File: src/rtl/mem_arbiter_pkg.sv
// mem_arb_pkg: shared constants and helpers for the unified-memory arbiter.
//   PORT_IF / PORT_DS : port identifiers (instruction fetch, load/store)
//   ALIGN_MASK        : byte-offset bits that must be zero for a word access
//   last_t            : encoding of the round-robin "last granted" state
package mem_arb_pkg;

    localparam logic       PORT_IF    = 1'b0;
    localparam logic       PORT_DS    = 1'b1;
    localparam logic [1:0] ALIGN_MASK = 2'b11;

    typedef enum logic {
        LAST_IF = 1'b0,
        LAST_DS = 1'b1
    } last_t;

    // True when the low address bits select a non-word-aligned byte.
    function automatic logic misaligned(input logic [1:0] lsb);
        return (lsb & ALIGN_MASK) != 2'b00;
    endfunction

endpackage

File: src/rtl/mem_arbiter_if.sv
// mem_arbiter_if: bundle of requester-side and memory-side signals around
// mem_arbiter.
//   pX_req/we/addr/wdata : request from port X (held until pX_gnt)
//   pX_gnt               : combinational accept
//   pX_rvalid/rdata/err  : registered response, one cycle after the grant
//   mem_we/mem_a/mem_wd  : drive the single-ported memory
//   mem_rd               : combinational read data from the memory
// Modports: slave = arbiter view, master = requesters + memory view.
interface mem_arbiter_if #(
    parameter int AW = 32,
    parameter int DW = 32
);
    logic          p0_req;
    logic          p0_we;
    logic [AW-1:0] p0_addr;
    logic [DW-1:0] p0_wdata;
    logic          p0_gnt;
    logic          p0_rvalid;
    logic [DW-1:0] p0_rdata;
    logic          p0_err;

    logic          p1_req;
    logic          p1_we;
    logic [AW-1:0] p1_addr;
    logic [DW-1:0] p1_wdata;
    logic          p1_gnt;
    logic          p1_rvalid;
    logic [DW-1:0] p1_rdata;
    logic          p1_err;

    logic          mem_we;
    logic [AW-1:0] mem_a;
    logic [DW-1:0] mem_wd;
    logic [DW-1:0] mem_rd;

    modport slave (
        input  p0_req, p0_we, p0_addr, p0_wdata,
        input  p1_req, p1_we, p1_addr, p1_wdata,
        input  mem_rd,
        output p0_gnt, p0_rvalid, p0_rdata, p0_err,
        output p1_gnt, p1_rvalid, p1_rdata, p1_err,
        output mem_we, mem_a, mem_wd
    );

    modport master (
        output p0_req, p0_we, p0_addr, p0_wdata,
        output p1_req, p1_we, p1_addr, p1_wdata,
        output mem_rd,
        input  p0_gnt, p0_rvalid, p0_rdata, p0_err,
        input  p1_gnt, p1_rvalid, p1_rdata, p1_err,
        input  mem_we, mem_a, mem_wd
    );
endinterface

File: src/rtl/mem_arbiter_rr_arb2.sv
// rr_arb2: two-requester round-robin arbiter.
//   clk, reset : clock and synchronous active-high reset
//   req[1:0]   : request per port
//   gnt[1:0]   : combinational grant, one-hot or zero
// On a tie the port that was not granted most recently wins. Reset leaves
// "last" at port 1 so port 0 wins the first tie. No grants while in reset.
module rr_arb2
    import mem_arb_pkg::*;
(
    input  logic       clk,
    input  logic       reset,
    input  logic [1:0] req,
    output logic [1:0] gnt
);

    last_t last, last_nxt;

    always_ff @(posedge clk) begin
        if (reset) begin
            last <= LAST_DS;
        end else begin
            last <= last_nxt;
        end
    end

    always_comb begin
        gnt      = 2'b00;
        last_nxt = last;
        if (!reset) begin
            case (req)
                2'b01:   gnt = 2'b01;
                2'b10:   gnt = 2'b10;
                2'b11:   gnt = (last == LAST_DS) ? 2'b01 : 2'b10;
                default: gnt = 2'b00;
            endcase
            if (gnt[0]) begin
                last_nxt = LAST_IF;
            end else if (gnt[1]) begin
                last_nxt = LAST_DS;
            end
        end
    end

endmodule

File: src/rtl/mem_arbiter.sv
// mem_arbiter: shares one single-ported memory between instruction fetch
// (port 0) and load/store (port 1), at most one access per cycle.
//   clk, reset : clock and synchronous active-high reset
//   bus        : mem_arbiter_if.slave (requests, responses, memory side)
// The granted port's payload is steered to the memory in the same cycle;
// the response (read data or error) is registered and presented on the
// granted port one cycle later. Misaligned accesses are consumed but never
// write memory and respond with err=1, rdata=0.
module mem_arbiter
    import mem_arb_pkg::*;
#(
    parameter int AW = 32,
    parameter int DW = 32
) (
    input  logic           clk,
    input  logic           reset,
    mem_arbiter_if.slave   bus
);

    logic [1:0]    req;
    logic [1:0]    gnt;
    logic          granted;
    logic          sel_port;
    logic          sel_we;
    logic          sel_mis;
    logic [AW-1:0] sel_addr;
    logic [DW-1:0] sel_wdata;

    logic          rsp_valid;
    logic          rsp_port;
    logic          rsp_err;
    logic [DW-1:0] rsp_data;

    assign req = {bus.p1_req, bus.p0_req};

    rr_arb2 u_arb (
        .clk   (clk),
        .reset (reset),
        .req   (req),
        .gnt   (gnt)
    );

    assign granted  = |gnt;
    assign sel_port = gnt[1] ? PORT_DS : PORT_IF;

    // Payload mux; everything reads as zero when nothing is granted.
    always_comb begin
        sel_we    = 1'b0;
        sel_addr  = '0;
        sel_wdata = '0;
        if (gnt[0]) begin
            sel_we    = bus.p0_we;
            sel_addr  = bus.p0_addr;
            sel_wdata = bus.p0_wdata;
        end else if (gnt[1]) begin
            sel_we    = bus.p1_we;
            sel_addr  = bus.p1_addr;
            sel_wdata = bus.p1_wdata;
        end
    end

    assign sel_mis    = granted && misaligned(sel_addr[1:0]);

    assign bus.mem_a  = sel_addr;
    assign bus.mem_wd = sel_wdata;
    assign bus.mem_we = sel_we && !sel_mis;

    // Response stage: only the valid flag needs reset; port/err/data are
    // masked by it on the way out.
    always_ff @(posedge clk) begin
        if (reset) begin
            rsp_valid <= 1'b0;
        end else begin
            rsp_valid <= granted;
        end
    end

    always_ff @(posedge clk) begin
        rsp_port <= sel_port;
        rsp_err  <= sel_mis;
        rsp_data <= (granted && !sel_we && !sel_mis) ? bus.mem_rd : '0;
    end

    assign bus.p0_gnt    = gnt[0];
    assign bus.p1_gnt    = gnt[1];

    assign bus.p0_rvalid = rsp_valid && (rsp_port == PORT_IF);
    assign bus.p1_rvalid = rsp_valid && (rsp_port == PORT_DS);

    assign bus.p0_rdata  = bus.p0_rvalid ? rsp_data : '0;
    assign bus.p1_rdata  = bus.p1_rvalid ? rsp_data : '0;
    assign bus.p0_err    = bus.p0_rvalid && rsp_err;
    assign bus.p1_err    = bus.p1_rvalid && rsp_err;

endmodule

File: src/flat_wrapper.sv
// flat-port wrapper written by rule: the top's interface ports become plain ports
module mem_arbiter_flat import mem_arb_pkg::*;
#(
    parameter int AW = 32,
    parameter int DW = 32
)
  (clk, reset, bus_p0_req, bus_p0_we, bus_p0_addr, bus_p0_wdata, bus_p1_req, bus_p1_we, bus_p1_addr, bus_p1_wdata, bus_mem_rd, bus_p0_gnt, bus_p0_rvalid, bus_p0_rdata, bus_p0_err, bus_p1_gnt, bus_p1_rvalid, bus_p1_rdata, bus_p1_err, bus_mem_we, bus_mem_a, bus_mem_wd);
  mem_arbiter_if #(.AW(AW), .DW(DW)) bus_i ();
  input  logic clk;
  input  logic reset;
  input wire logic [$bits(bus_i.p0_req)-1:0] bus_p0_req;
  input wire logic [$bits(bus_i.p0_we)-1:0] bus_p0_we;
  input wire logic [$bits(bus_i.p0_addr)-1:0] bus_p0_addr;
  input wire logic [$bits(bus_i.p0_wdata)-1:0] bus_p0_wdata;
  input wire logic [$bits(bus_i.p1_req)-1:0] bus_p1_req;
  input wire logic [$bits(bus_i.p1_we)-1:0] bus_p1_we;
  input wire logic [$bits(bus_i.p1_addr)-1:0] bus_p1_addr;
  input wire logic [$bits(bus_i.p1_wdata)-1:0] bus_p1_wdata;
  input wire logic [$bits(bus_i.mem_rd)-1:0] bus_mem_rd;
  output wire logic [$bits(bus_i.p0_gnt)-1:0] bus_p0_gnt;
  output wire logic [$bits(bus_i.p0_rvalid)-1:0] bus_p0_rvalid;
  output wire logic [$bits(bus_i.p0_rdata)-1:0] bus_p0_rdata;
  output wire logic [$bits(bus_i.p0_err)-1:0] bus_p0_err;
  output wire logic [$bits(bus_i.p1_gnt)-1:0] bus_p1_gnt;
  output wire logic [$bits(bus_i.p1_rvalid)-1:0] bus_p1_rvalid;
  output wire logic [$bits(bus_i.p1_rdata)-1:0] bus_p1_rdata;
  output wire logic [$bits(bus_i.p1_err)-1:0] bus_p1_err;
  output wire logic [$bits(bus_i.mem_we)-1:0] bus_mem_we;
  output wire logic [$bits(bus_i.mem_a)-1:0] bus_mem_a;
  output wire logic [$bits(bus_i.mem_wd)-1:0] bus_mem_wd;
  assign bus_i.p0_req = bus_p0_req;
  assign bus_i.p0_we = bus_p0_we;
  assign bus_i.p0_addr = bus_p0_addr;
  assign bus_i.p0_wdata = bus_p0_wdata;
  assign bus_i.p1_req = bus_p1_req;
  assign bus_i.p1_we = bus_p1_we;
  assign bus_i.p1_addr = bus_p1_addr;
  assign bus_i.p1_wdata = bus_p1_wdata;
  assign bus_i.mem_rd = bus_mem_rd;
  assign bus_p0_gnt = bus_i.p0_gnt;
  assign bus_p0_rvalid = bus_i.p0_rvalid;
  assign bus_p0_rdata = bus_i.p0_rdata;
  assign bus_p0_err = bus_i.p0_err;
  assign bus_p1_gnt = bus_i.p1_gnt;
  assign bus_p1_rvalid = bus_i.p1_rvalid;
  assign bus_p1_rdata = bus_i.p1_rdata;
  assign bus_p1_err = bus_i.p1_err;
  assign bus_mem_we = bus_i.mem_we;
  assign bus_mem_a = bus_i.mem_a;
  assign bus_mem_wd = bus_i.mem_wd;
  mem_arbiter #(.AW(AW), .DW(DW)) u_core (.clk(clk), .reset(reset), .bus(bus_i));
endmodule
File: config.mk
export PLATFORM = asap7
export DESIGN_NAME = mem_arbiter_flat
export DESIGN_NICKNAME = d
export VERILOG_FILES = /design/src/rtl/mem_arbiter_pkg.sv /design/src/rtl/mem_arbiter_if.sv /design/src/rtl/mem_arbiter_rr_arb2.sv /design/src/rtl/mem_arbiter.sv /design/src/flat_wrapper.sv
export SDC_FILE = /design/constraint.sdc
export NUM_CORES = 1
export LEC_CHECK = 0
export ABC_AREA = 1
export BUFFER_PORTS_ARGS = -buffer_cell BUFx2_ASAP7_75t_R
export CELL_PAD_IN_SITES_DETAIL_PLACEMENT = 1
export CELL_PAD_IN_SITES_GLOBAL_PLACEMENT = 1
export CORE_UTILIZATION = 25
export CORNER = WC
export CTS_CLUSTER_DIAMETER = 20
export CTS_CLUSTER_SIZE = 20
export DETAILED_ROUTE_END_ITERATION = 7
export MAX_ROUTING_LAYER = M5
export PLACE_DENSITY = 0.85
export SLEW_MARGIN = 10
export SYNTH_ARGS = -nofsm -noshare
export SYNTH_HDL_FRONTEND = slang
export SYNTH_SLANG_ARGS = --single-unit
File: constraint.sdc
# times in ps, capacitances in fF
create_clock -name clk -period 340 [get_ports clk]
set_input_delay 68 -clock clk [delete_from_list [all_inputs] [get_ports clk]]
set_output_delay 68 -clock clk [all_outputs]
set_load 0.5 [all_outputs]
**Yosys cells after proc, flatten, opt, wreduce, memory -nomap -nowiden**

Cells that the tools add are included.

- Logic and storage cells: 37
- Output and inout bits: 135
- Bits in registers: 36

- Muxes and demuxes: 15
- Reductions and logical operators: 13
- Bitwise logic cells: 1
- Equality and inequality tests: 3

Operator list:

| operator | number |
|---|---|
| $mux 32 | 6 |
| $logic_and 1x1->1 | 8 |
| $mux 2 | 3 |
| $pmux 2 s3 | 1 |
| $mux 1 | 5 |
| $eq 2x2->1 const B | 2 |
| $reduce_bool 2->1 | 2 |
| $eq 2x1->1 const B | 1 |
| $logic_not 1->1 | 2 |
| $reduce_or 2->1 | 1 |
| $not 1->1 | 1 |

**Longest topological paths before layout**

Gate-level depths: netlist (run 1).

- Depth in word-level cells: 10
- Mapped depth: 7

**By module**

Synthesis (run 1) repeated with hierarchy kept, for this count alone.

- Cell total of the unflattened synthesis: 318
- Area, all modules: 35.342 um^2

Modules (own cells, without submodules):

| module | cells an instance | seq. area each (um^2) | times used | area an instance (um^2) |
|---|---|---|---|---|
| mem_arbiter | 308 | 10.206 | 1 | 34.117 |
| rr_arb2 | 10 | 0.292 | 1 | 1.225 |

**Worst setup path before layout (run 1)**

OpenSTA, ideal clock, no wires.

- Kind: register -> output
- Start: register u_core.u_arb.last
- End: output bus_mem_we
- Data arrival time: 314.5 ps
- Buffers on the path: 1
- Path slack: -42.5 ps
- Cell stages (with the launch flop): 7
- Data required time: 272.0 ps
- Cell sequence: DFFHQNx1 AND2x2 NOR3x1 NOR2x1 NAND2x2 BUFx12f AOI21x1

- Word-level cells in the longest chain between the ends: 10
- Elaborated cells between the ends (all ways): 13

RTL lines:

| item | line | RTL |
|---|---|---|
| start, declared | mem_arbiter_rr_arb2.sv:16 | `last_t last, last_nxt;` |
| start signal, assigned | mem_arbiter_rr_arb2.sv:22 | `last <= last_nxt;` |
| $mux 2 (*) | mem_arbiter_rr_arb2.sv:33 | `2'b11: gnt = (last == LAST_DS) ? 2'b01 : 2'b10;` |
| $pmux 2 s3 (*) | mem_arbiter_rr_arb2.sv:30 | `case (req)` |
| $mux 2 (*) (2 in a row) | mem_arbiter_rr_arb2.sv:29 | `if (!reset) begin` |
| $mux 32 | mem_arbiter.sv:55 | `end else if (gnt[1]) begin` |
| $mux 32 | mem_arbiter.sv:51 | `if (gnt[0]) begin` |
| $reduce_bool 2->1 | mem_arbiter_pkg.sv:18 | `return (lsb & ALIGN_MASK) != 2'b00;` |
| $logic_and 1x1->1 (*) | mem_arbiter.sv:62 | `assign sel_mis = granted && misaligned(sel_addr[1:0]);` |
| named net u_core.sel_mis | mem_arbiter.sv:25 | `logic sel_mis;` |
| $logic_not 1->1 (*) | mem_arbiter.sv:66 | `assign bus.mem_we = sel_we && !sel_mis;` |
| $logic_and 1x1->1 (*) | mem_arbiter.sv:66 |  |
| end, declared | flat_wrapper.sv:28 | `output wire logic [$bits(bus_i.mem_we)-1:0] bus_mem_we;` |

Mark *: on every way through the listed nets, which the timed path passes. The rest lies on a longest branch. The select of a mux whose other input is x is not followed.

**Worst setup path after layout (run 1)**

- Start: register u_core.u_arb.last
- End: output bus_mem_we

- Word-level cells in the longest chain between the ends: 10
- Elaborated cells between the ends (all ways): 13

RTL lines:

| item | line |
|---|---|
| $mux 2 (*) | mem_arbiter_rr_arb2.sv:33 |
| $pmux 2 s3 (*) | mem_arbiter_rr_arb2.sv:30 |
| $mux 2 (*) (2 in a row) | mem_arbiter_rr_arb2.sv:29 |
| $mux 32 | mem_arbiter.sv:55 |
| $mux 32 | mem_arbiter.sv:51 |
| $reduce_bool 2->1 | mem_arbiter_pkg.sv:18 |
| $logic_and 1x1->1 | mem_arbiter.sv:62 |
| $logic_not 1->1 | mem_arbiter.sv:66 |
| $logic_and 1x1->1 (*) | mem_arbiter.sv:66 |

Mark *: on every way between the ends. The rest lies on a longest branch, timed or not. The select of a mux whose other input is x is not followed.

==> impl_results.md, run 1 <==
* Status: complete, but fails checks
* Failing checks: negative setup slack
* Max Freq at about 2.2 GHz
* Clock Latency Late Sink at a little under 80 ps
* Post-DR wirelength/cell at between 2 and 3 um
* Final setup violation count at 168
* DRT iter0 DRCs at around 80
* Fill cell count at roughly 1.2k
* Share of cells above drive strength 1 at around two thirds
* Number of global-route vias before repair at about 5.2k
* Relative slew slack at between 70% and 80%
* CP Launch Point: u_core.u_arb.last
* Commonest non-fill, non-tap cell in the layout: BUFx2
* Final worst path period share at 134.8%
* # placed instances at around 730
* Row Count at 48
* Final design utilization at between 40% and 50%
* FF-to-FF Start: u_core.u_arb.last
* Synthesized instance count at between 300 and 400
* Count of cell types in the netlist at 19
* Diodes inserted at 0
* Area Growth Syn to Fin at 80.84%
* Commonest cells after routing, fill and taps aside: BUFx2, BUFx3, BUFx6f, INVx1, AO32x1
* Crit-path cells: BUFx3 -> BUFx6f -> NOR2x2 -> NOR3x1 -> NOR2x1 -> NAND2x2 -> AOI21x1 -> BUFx3
* CTS Buffer Depth at 2
* Die ar. at 231.9 sq um
* Gpl congestion at between 0.6 and 0.7
* Setup ws final at -118.3 ps
* H-Tree Depth at 2
* Clk_skew at 3.680 ps
* Drt total wl at around 2100 um
* Post-DP HPWL at about 1300 um
* Syn Nets at roughly 560
* Slew Viols, Final at 0
* Core area at ~170 sq um
* Post-DRT Antenna Nets at 0
* Die X-Extent at ~15 um
* Fin. Hold Viols at 0
* #FFs+latches synth at 36
* # nets final at 857
* Gr usage total at about an eighth
* PwrDens at 4157 nW/um^2
* CP startpoint kind: flop
* Slowest stage delay, CP at between 90 and 100 ps
* CTS tree: done
* Clock slew at the register clock pins of the worst setup and hold paths at roughly 32 ps
* DRT Pass-1 Iters at 3
* IO buf count at 300
* Max Cap Viol at 0
* Worst Hold Launch: bus_mem_rd[28]
* Crit-path max FO at 3
* Top Ports at ~300
* Post-Syn Area at roughly 44 sq um
* Worst Hold Class: in -> reg
* Critical Path AT at about 390 ps
* # DRC at 0
* Leak at 1.408 uW
* Num CTS Buffers at 5
* Worst reg2reg setup slack at -83 ps
* Crit end category: output pin
* Most common cell on crit path: BUFx3
* RSZ-0062 raised after global routing: true
* Initial Util at about a quarter
* Die height at between 15 and 20 um
* Via count at approximately 5.0k
* CTS Sinks at 36
* Largest net degree at the start of global routing at 25
* Fin Hold WS at between 15 and 20 ps
* Synth warnings at 1
* WP buf/inv at 3
* Post-Syn Area per Cell at roughly 0.11 sq um
* Pre-CTS setup slack at -40.80 ps
* Drt via density at 6.325
* Sequential area share after synthesis at 23.99%
* Root buf cell: BUFx4
* Final Critical Period at ~460 ps
* First-pass GRT wire length at 2855 um
* Worst EP required at between 200 and 300 ps
* IR drop worst, VDD at 1.413 mV
* Total global routing overflow at 0
* Fin cells at 788
* Worst-margin pin slew at a little over 70 ps
* Worst path slowest cell: DFFHQNx1
* CP top delay family: buffers and inverters
* Setup CP Type: reg -> out
[per-stage QoR]
step / power, uW / cell area, sq um / setup TNS, ps
detailed placement: 227.7 / 64.37 / -3185
CTS: 317.8 / 76.59 / -14473
global route: 339.8 / 79.13 / -17431
floorplan: 191.3 / 44.86 / -1107
finish: 328.9 / 79.13 / -14866
global placement: 226.4 / 64.37 / -2895
[final cells by class]
cell class | count | area, sq um | area share, %
Timing Repair Buffer | 382 | 37.11 | 46.90
Multi-Input combinational cell | 186 | 24.25 | 30.64
Inverter | 78 | 3.572 | 4.514
Clock buffer | 8 | 0.7727 | 0.9766
Tap cell | 96 | 2.799 | 3.538
Timing Repair inverter | 2 | 0.1312 | 0.1658
Sequential cell | 36 | 10.50 | 13.27
[registers in the layout, indices dropped and copies added, names as in the netlist]
register and cells:
u_core.u_arb.last 1, u_core.rsp_port 1, u_core.rsp_data 32, u_core.rsp_err 1
u_core.rsp_valid 1
[path summary, 6_finish.rpt]
path,endpoint,cells past startpoint
worst max register to register,u_core.rsp_data[21],11
worst min register to register,u_core.u_arb.last,2
worst max-delay path,bus_mem_we,8
worst min-delay path,u_core.rsp_data[28],3
[cell families (layout without fill, tap and decap cells)]
logic type,count (synthesis),in the layout,share of synthesized area (%)
buffers and inverters,174,470,25.99
AOI/OAI and AO/OA,63,63,16.79
and+or+nand+nor,122,123,33.22
DFF,36,36,23.99
[per-layer routing]
metal | GRT usage [%] | vias up | routed length [um]
M1 | - | 1857 | -
M2 | 18.27 | 2561 | 675
M3 | 20.98 | 426 | 962
M4 | 5.496 | 140 | 264
M5 | 4.200 | 0 | 156
M6 | - | 0 | 0
M7 | - | - | 0
[report_power, final]
part	total, uW	switching (uW)	internal [uW]
clock network	61.4	32.0	29.4
logic	158	65.8	90.6
registers	110	2.56	107
total	329	100	227
[worst reg2reg max path: stages (launching register included)]
cell,delay [ps]
DFFHQNx1,95
BUFx3,44
BUFx6f,28
NOR2x2,19
NOR3x1,21
NOR2x1,32
NAND2x2,21
BUFx2,33
BUFx6f,33
BUFx6f,30
BUFx12f,27
NOR3x1,19
[synth_stat cells (all sizes together)]
master,n,area [sq um]
OR3,1,0.08748
NAND2,8,0.9331
AND3,33,2.887
NOR2,6,0.5249
AOI21,1,0.1166
AO32,62,7.232
BUF,96,7.917
AND2,35,3.062
NOR3,36,6.299
DFFHQN,36,10.50
NAND3,3,0.7436
INV,78,3.455
[what timing repair did]
item / 4_1_cts / 5_1_grt
pin swaps: 21 / 23
gates resized for setup: 255 / 58
endpoints found under the setup margin: 168 / 169
hold buffers: 0 / 0
setup buffers: 15 / 8
cloned: 20 / 9
Note: power is estimated with default switching activity, not from simulation.
==> run 2, diff against run 1 <==
Settings changed: GPL_TIMING_DRIVEN from default to 0.
==> impl_results.md, run 2 (synthesis gave the netlist of run 1 again) <==
* Status: complete, but fails checks (unchanged)
* Failing checks: negative setup slack (unchanged)
* Wire length on M4 at 303 um (was 264 um)
* Post-DR wirelength/cell at 2.845 um (was 2.614 um)
* Reg2reg path depth at 10 (was 11)
* Leak at 1.499 uW (was 1.408 uW)
* Reg with most FFs: u_core.rsp_data (unchanged)
* CTS Buffer Depth at 2 (unchanged)
* Commonest non-fill, non-tap cell in the layout: BUFx2 (unchanged)
* Area Growth Syn to Fin at 91.27% (was 80.84%)
* Setup CP Type: reg -> out (unchanged)
* Routing usage on M3 at 20.78% (was 20.98%)
* Drt total wl at 2259 um (was 2060 um)
* Largest register FFs at 32 (unchanged)
* Final Critical Period at 484.7 ps (was 458.3 ps)
* DRT iter0 DRCs at 85 (was 78)
* RSZ-0062 raised after global routing: true (unchanged)
* Num CTS Buffers at 5 (unchanged)
* Crit-path max FO at 4 (was 3)
* Root buf cell: BUFx4 (unchanged)
* Post-DRT Antenna Nets at 0 (unchanged)
* CP Launch Point: u_core.u_arb.last (unchanged)
* Relative slew slack at 75.64% (was 78.00%)
* First-pass GRT wire length at 2929 um (was 2855 um)
* Worst path slowest cell: DFFHQNx1 (unchanged)
* Number of global-route vias before repair at 5264 (was 5159)
* Setup TNS at -16373 ps (was -14866 ps)
* Setup ws final at -144.7 ps (was -118.3 ps)
* PwrDens at 4190 nW/um^2 (was 4157 nW/um^2)
* Max Freq at 2.063 GHz (was 2.182 GHz)
* Share of cells above drive strength 1 at 68.34% (was 65.03%)
* Commonest cells after routing, fill and taps aside: BUFx2, BUFx3, BUFx6f, INVx1, AO32x1 (unchanged)
* Worst Setup EP: bus_mem_we (unchanged)
* Hold path cells at 3 (unchanged)
* Worst Hold Class: in -> reg (unchanged)
* Drt via density at 6.470 (was 6.325)
* Critical path depth in cells at 8 (unchanged)
* Slowest stage delay, CP at 103 ps (was 95 ps)
* Final design utilization at 49.01% (was 46.34%)
* M2 wire length at 725 um (was 675 um)
* Diodes inserted at 0 (unchanged)
* Gpl congestion at 0.6838 (was 0.6665)
* CTS Sinks at 36 (unchanged)
* Max Cap Viol at 0 (unchanged)
* DRT Pass-1 Iters at 4 (was 3)
* Most common cell on crit path: BUFx3 (unchanged)
* RR Endpoint: u_core.rsp_data[11] (was u_core.rsp_data[21])
* Worst reg2reg setup slack at -85 ps (was -83 ps)
* Row Count at 48 (unchanged)
* M4 usage at 6.063% (was 5.496%)
* CTS tree: done (unchanged)
* Crit end category: output pin (unchanged)
* IO buf count at 300 (unchanged)
* Initial Util at 25.62% (unchanged)
* M3 wire length at 1064 um (was 962 um)
* Die ar. at 231.9 sq um (unchanged)
* CP top delay family: simple AND/OR/NAND/NOR gates (was buffers and inverters)
* Final setup violation count at 168 (unchanged)
* Clock Latency Late Sink at 81 ps (was 79 ps)
* H-Tree Depth at 2 (unchanged)
* Worst-margin pin slew at 77.97 ps (was 70.41 ps)
* Routing usage on M2 at 18.51% (was 18.27%)
* # nets final at 863 (was 857)
* Busiest grt layer: M3 (unchanged)
* Die X-Extent at 15.23 um (unchanged)
* WP buf/inv at 3 (unchanged)
* Fin Hold WS at 19.32 ps (was 19.19 ps)
* Clock slew at the register clock pins of the worst setup and hold paths at 35 ps (was 32 ps)
* Clk_skew at 4.617 ps (was 3.680 ps)
* Fin. Hold Viols at 0 (unchanged)
* # DRC at 0 (unchanged)
* Final worst path period share at 142.6% (was 134.8%)
* Gr usage total at 13.27% (was 13.06%)
* Critical Path AT at 417 ps (was 390 ps)
* Crit-path cells: BUFx3 -> AND2x4 -> NOR3x1 -> NOR2x1 -> NAND2x2 -> BUFx12f -> AOI21x1 -> BUFx3 (was BUFx3 -> BUFx6f -> NOR2x2 -> NOR3x1 -> NOR2x1 -> NAND2x2 -> AOI21x1 -> BUFx3)
* Post-DP HPWL at 1435 um (was 1329 um)
* Top Ports at 301 (unchanged)
* Largest net degree at the start of global routing at 11 (was 25)
* CP startpoint kind: flop (unchanged)
* FF-to-FF Start: u_core.u_arb.last (unchanged)
* Via count at 5137 (was 4984)
* Die height at 15.23 um (unchanged)
* Slew Viols, Final at 0 (unchanged)
* Total global routing overflow at 0 (unchanged)
* Worst EP required at 272 ps (about the same)
* IR drop worst, VDD at 1.361 mV (was 1.413 mV)
* Core area at 170.8 sq um (unchanged)
## run 2: changes by cell type in the layout (fill, tap and decap cells not counted), sizes merged
cell	delta
BUF	+6
## run 2: final cells by class
| cell class | instances | area [sq um] |
|---|---|---|
| buffer | 29 | 4.316 |
| clock buffer | 8 | 0.7727 |
| fill | 1137 | 87.07 |
| inverter | 78 | 3.601 |
| multi-input combinational | 186 | 26.99 |
| sequential | 36 | 10.50 |
| tap | 96 | 2.799 |
| timing repair buffer | 359 | 34.53 |
| timing repair inverter | 2 | 0.1895 |
## run 2: worst register-to-register path: stages, from the launching register on
cell      delay [ps]
DFFHQNx1         102
BUFx3             45
AND2x4            34
NOR3x1            22
NOR2x1            32
NAND2x2           24
BUFx2             35
BUFx6f            26
BUFx12f           29
BUFx12f           34
NOR3x1            22
## run 2: layer usage
| metal | vias up | part of all wire (%) |
|---|---|---|
| M1 | 1850 | - |
| M2 | 2684 | 32 |
| M3 | 464 | 47 |
| M4 | 139 | 13 |
| M5 | 0 | 7.3 |
| M6 | 0 | 0 |
| M7 | - | 0 |
## run 2: per-stage QoR
step,instance area [sq um],setup WS (ps),total power [uW],std cells
after floorplan,44.86,-39.87,191.3,395
after global placement,69.53,-98.86,243.3,791
after detailed placement,69.53,-102.6,244.8,791
after CTS,78.92,-159.5,327.3,809
after global routing,83.69,-165.1,362.3,794
final,83.69,-144.7,350.7,794
## run 2: power breakdown
part	internal, uW	switching (uW)	leakage, uW	total [uW]
logic	99.9	76.0	1.39	177
clock network	29.4	34.0	0.0120	63.4
registers	107	2.89	0.0985	110
## run 2: worst min-delay path by stage
stage              startpoint                  end  slack, ps
4_1_cts         bus_mem_rd[4]   u_core.rsp_data[4]         18
5_1_grt         bus_mem_rd[3]   u_core.rsp_data[3]         16
3_5_place_dp    bus_mem_rd[6]   u_core.rsp_data[6]        109
2_1_floorplan   bus_mem_rd[1]   u_core.rsp_data[1]         80
3_3_place_gp   bus_mem_rd[25]  u_core.rsp_data[25]        107
6_report       bus_mem_rd[14]  u_core.rsp_data[14]         19
## run 2: what timing repair did
item	CTS	global route
pin swaps	33	66
hold buffers	0	0
hold endpoints to repair	0	0
setup endpoints to repair	168	168
resized for setup	269	126
setup buffers	27	17
gates cloned	18	7
==> run 3, diff against run 2 <==
Settings changed: CORE_UTILIZATION 25 to 27, PLACE_DENSITY 0.85 to 0.87.
Clock period 340 ps to 510 ps, I/O delays scaled along.
==> impl_results.md, run 3 (synthesis gave the netlist of run 1 again) <==
* Sw frac at 28.33% (was 32.19%)
* # DRC at 0 (unchanged)
* Post-DP HPWL at 1454 um (was 1435 um)
* Via count at 4667 (was 5137)
* Diodes inserted at 0 (unchanged)
* Post-DR wirelength/cell at 2.166 um (was 2.845 um)
* Clk_skew at 4.323 ps (was 4.617 ps)
* Setup ws final at -9.209 ps (was -144.7 ps)
* Worst path slowest cell: DFFHQNx1 (unchanged)
* Crit-path max FO at 5 (was 4)
* Crit-path cells: NAND2x1 -> NAND2x2 -> INVx4 -> BUFx3 -> AO32x1 -> BUFx2 -> BUFx2 (was BUFx3 -> AND2x4 -> NOR3x1 -> NOR2x1 -> NAND2x2 -> BUFx12f -> AOI21x1 -> BUFx3)
* Clock slew at the register clock pins of the worst setup and hold paths at 35 ps (about the same)
* Slowest stage delay, CP at 101 ps (was 103 ps)
* Comb pwr share at 40.0% (was 50.6%)
* Die height at 14.73 um (was 15.23 um)
* Fin. Hold Viols at 0 (unchanged)
* Commonest cells after routing, fill and taps aside: BUFx2, INVx1, AO32x1, BUFx3, DFFHQNx1 (was BUFx2, BUFx3, BUFx6f, INVx1, AO32x1)
* Final worst path period share at 101.8%
* Int Power at 156.7 uW (was 236.3 uW)
* PwrDens at 3130 nW/um^2 (was 4190 nW/um^2)
* Worst Hold Class: in -> reg (unchanged)
* DRT Pass-1 Iters at 3 (was 4)
* Sequential power share at 33.1% (was 31.4%)
* Leak at 1.032 uW (was 1.499 uW)
* Worst-margin pin slew at 119.5 ps (was 77.97 ps)
* Post-DRT Antenna Nets at 0 (unchanged)
* CTS Sinks at 36 (unchanged)
* Total global routing overflow at 0 (unchanged)
* Root buf cell: BUFx4 (unchanged)
* FF-to-FF Start: u_core.u_arb.last (unchanged)
* Clock Latency Late Sink at 79 ps (was 81 ps)
* CP top delay family: buffers and inverters (was simple AND/OR/NAND/NOR gates)
* Die ar. at 217.0 sq um (was 231.9 sq um)
* Number of global-route vias before repair at 4992 (was 5264)
* Row Count at 46 (was 48)
* RR Endpoint: u_core.rsp_data[20] (was u_core.rsp_data[11])
* First-pass GRT wire length at 2454 um (was 2929 um)
* WP buf/inv at 4 (was 3)
* Max Freq at 1.926 GHz
* Worst reg2reg setup slack at 103 ps (was -85 ps)
* Final design utilization at 44.60% (was 49.01%)
* Top Ports at 301 (unchanged)
* CTS tree: done (unchanged)
* Die X-Extent at 14.73 um (was 15.23 um)
* Commonest non-fill, non-tap cell in the layout: BUFx2 (unchanged)
* Gr usage total at 11.77% (was 13.27%)
* RSZ-0062 raised after global routing: true (unchanged)
* Largest net degree at the start of global routing at 13 (was 11)
* Initial Util at 27.76% (was 25.62%)
* Num CTS Buffers at 5 (unchanged)
* Worst Hold End: u_core.rsp_data[31] (was u_core.rsp_data[14])
* Worst Hold Launch: bus_mem_rd[31] (was bus_mem_rd[14])
* Reg2reg path depth at 8 (was 10)
* Largest register FFs at 32 (unchanged)
* # hold bufs at CTS at 0 (unchanged)
* Core area at 157.6 sq um (was 170.8 sq um)
* # nets final at 852 (was 863)
* Setup CP Type: reg -> out (unchanged)
* H-Tree Depth at 2 (unchanged)
* Drt total wl at 1687 um (was 2259 um)
* Status: complete, but fails checks (unchanged)
* Relative slew slack at 62.64% (was 75.64%)
* Failing checks: negative setup slack (unchanged)
* Gpl congestion at 0.7222 (was 0.6838)
* Slew Viols, Final at 0 (unchanged)
* Psw at 62.33 uW (was 112.9 uW)
* Share of cells above drive strength 1 at 63.90% (was 68.34%)
* CTS Buffer Depth at 2 (unchanged)
* Clk pwr share at 26.9% (was 18.1%)
* Final Critical Period at 519.2 ps
* Crit end category: output pin (unchanged)
* Final setup violation count at 28 (was 168)
* Area Growth Syn to Fin at 60.64% (was 91.27%)
* Worst EP required at 408 ps (was 272 ps)
* IR drop worst, VDD at 1.235 mV (was 1.361 mV)
* Reg with most FFs: u_core.rsp_data (unchanged)
* Most common cell on crit path: BUFx2 (was BUFx3)
* Drt via density at 5.991 (was 6.470)
* IO buf count at 300 (unchanged)
* Hold path cells at 3 (unchanged)
* DRT iter0 DRCs at 78 (was 85)
* Max Cap Viol at 0 (unchanged)
* Fin Hold WS at 52.30 ps (was 19.32 ps)
* CP startpoint kind: flop (unchanged)
* Critical Path AT at 417 ps (about the same)
[run 3: worst max path at each step]
stage | startpoint | to | slack (ps) | cells after the start
2_1_floorplan | u_core.u_arb.last | bus_mem_we | 93 | 6
3_3_place_gp | bus_p0_req | bus_mem_wd[17] | -12 | 9
3_5_place_dp | bus_p0_req | bus_mem_wd[17] | -13 | 9
4_1_cts | u_core.u_arb.last | bus_mem_wd[17] | -21 | 7
5_1_grt | u_core.u_arb.last | bus_mem_a[8] | -29 | 7
6_report | u_core.u_arb.last | bus_mem_a[7] | -9 | 7
[run 3: through the flow]
stage                     std cells  worst slack, ps  power, uW  instance area, sq um  setup TNS (ps)
final                           779           -9.209      220.0                 70.29          -166.9
after global routing            779           -28.76      228.3                 70.29          -824.3
after CTS                       801           -21.39      220.1                 70.16           -1048
after detailed placement        787           -12.93      160.6                 68.31          -438.6
after global placement          787           -12.29      159.6                 68.31          -343.7
after floorplan                 395            93.46      124.5                 43.75               0
[run 3: repair_timing]
| action | in CTS | in global routing |
|---|---|---|
| gates cloned | 1 | 6 |
| resized for setup | 9 | 79 |
| setup buffers | 5 | 6 |
| pin swaps | 6 | 38 |
| setup endpoints to repair | 64 | 72 |
[run 3: final cells by class]
cell class	count	area, sq um
plain buffers	62	6.138
clock buffers	7	1.152
clock inverters	1	0.07290
fillers	1166	87.32
inverters	78	3.499
multi-input cells	185	22.06
flip-flops and latches	36	10.50
well taps	92	2.683
repair buffers	316	24.06
repair inverters	2	0.1312
[run 3: routing by layer]
layer  part of all wire (%)  wire length, um  global-route usage (%)
M4                       18              306                   6.985
M2                       32              543                   17.12
M6                        0                0                       -
M7                        0                0                       -
M3                       41              697                   16.19
M5                      8.3              140                   4.633
[run 3: worst reg2reg max path: stages, from the launching register on]
cell	delay [ps]
DFFHQNx1	102
BUFx2	44
NOR2x1	28
NOR3x1	26
NOR2x1	33
NAND2x2	24
BUFx2	55
BUFx6f	51
NOR3x1	21
[run 3: power groups by stage]
stage	Sequential, uW	Combinational, uW	Clock [uW]
3_3_place_gp	75.3	84.4	0
3_5_place_dp	75.4	85.1	0
6_report	72.8	88.1	59.1
4_1_cts	72.8	86.9	60.4
2_1_floorplan	75.2	49.4	0
5_1_grt	72.9	92.8	62.6
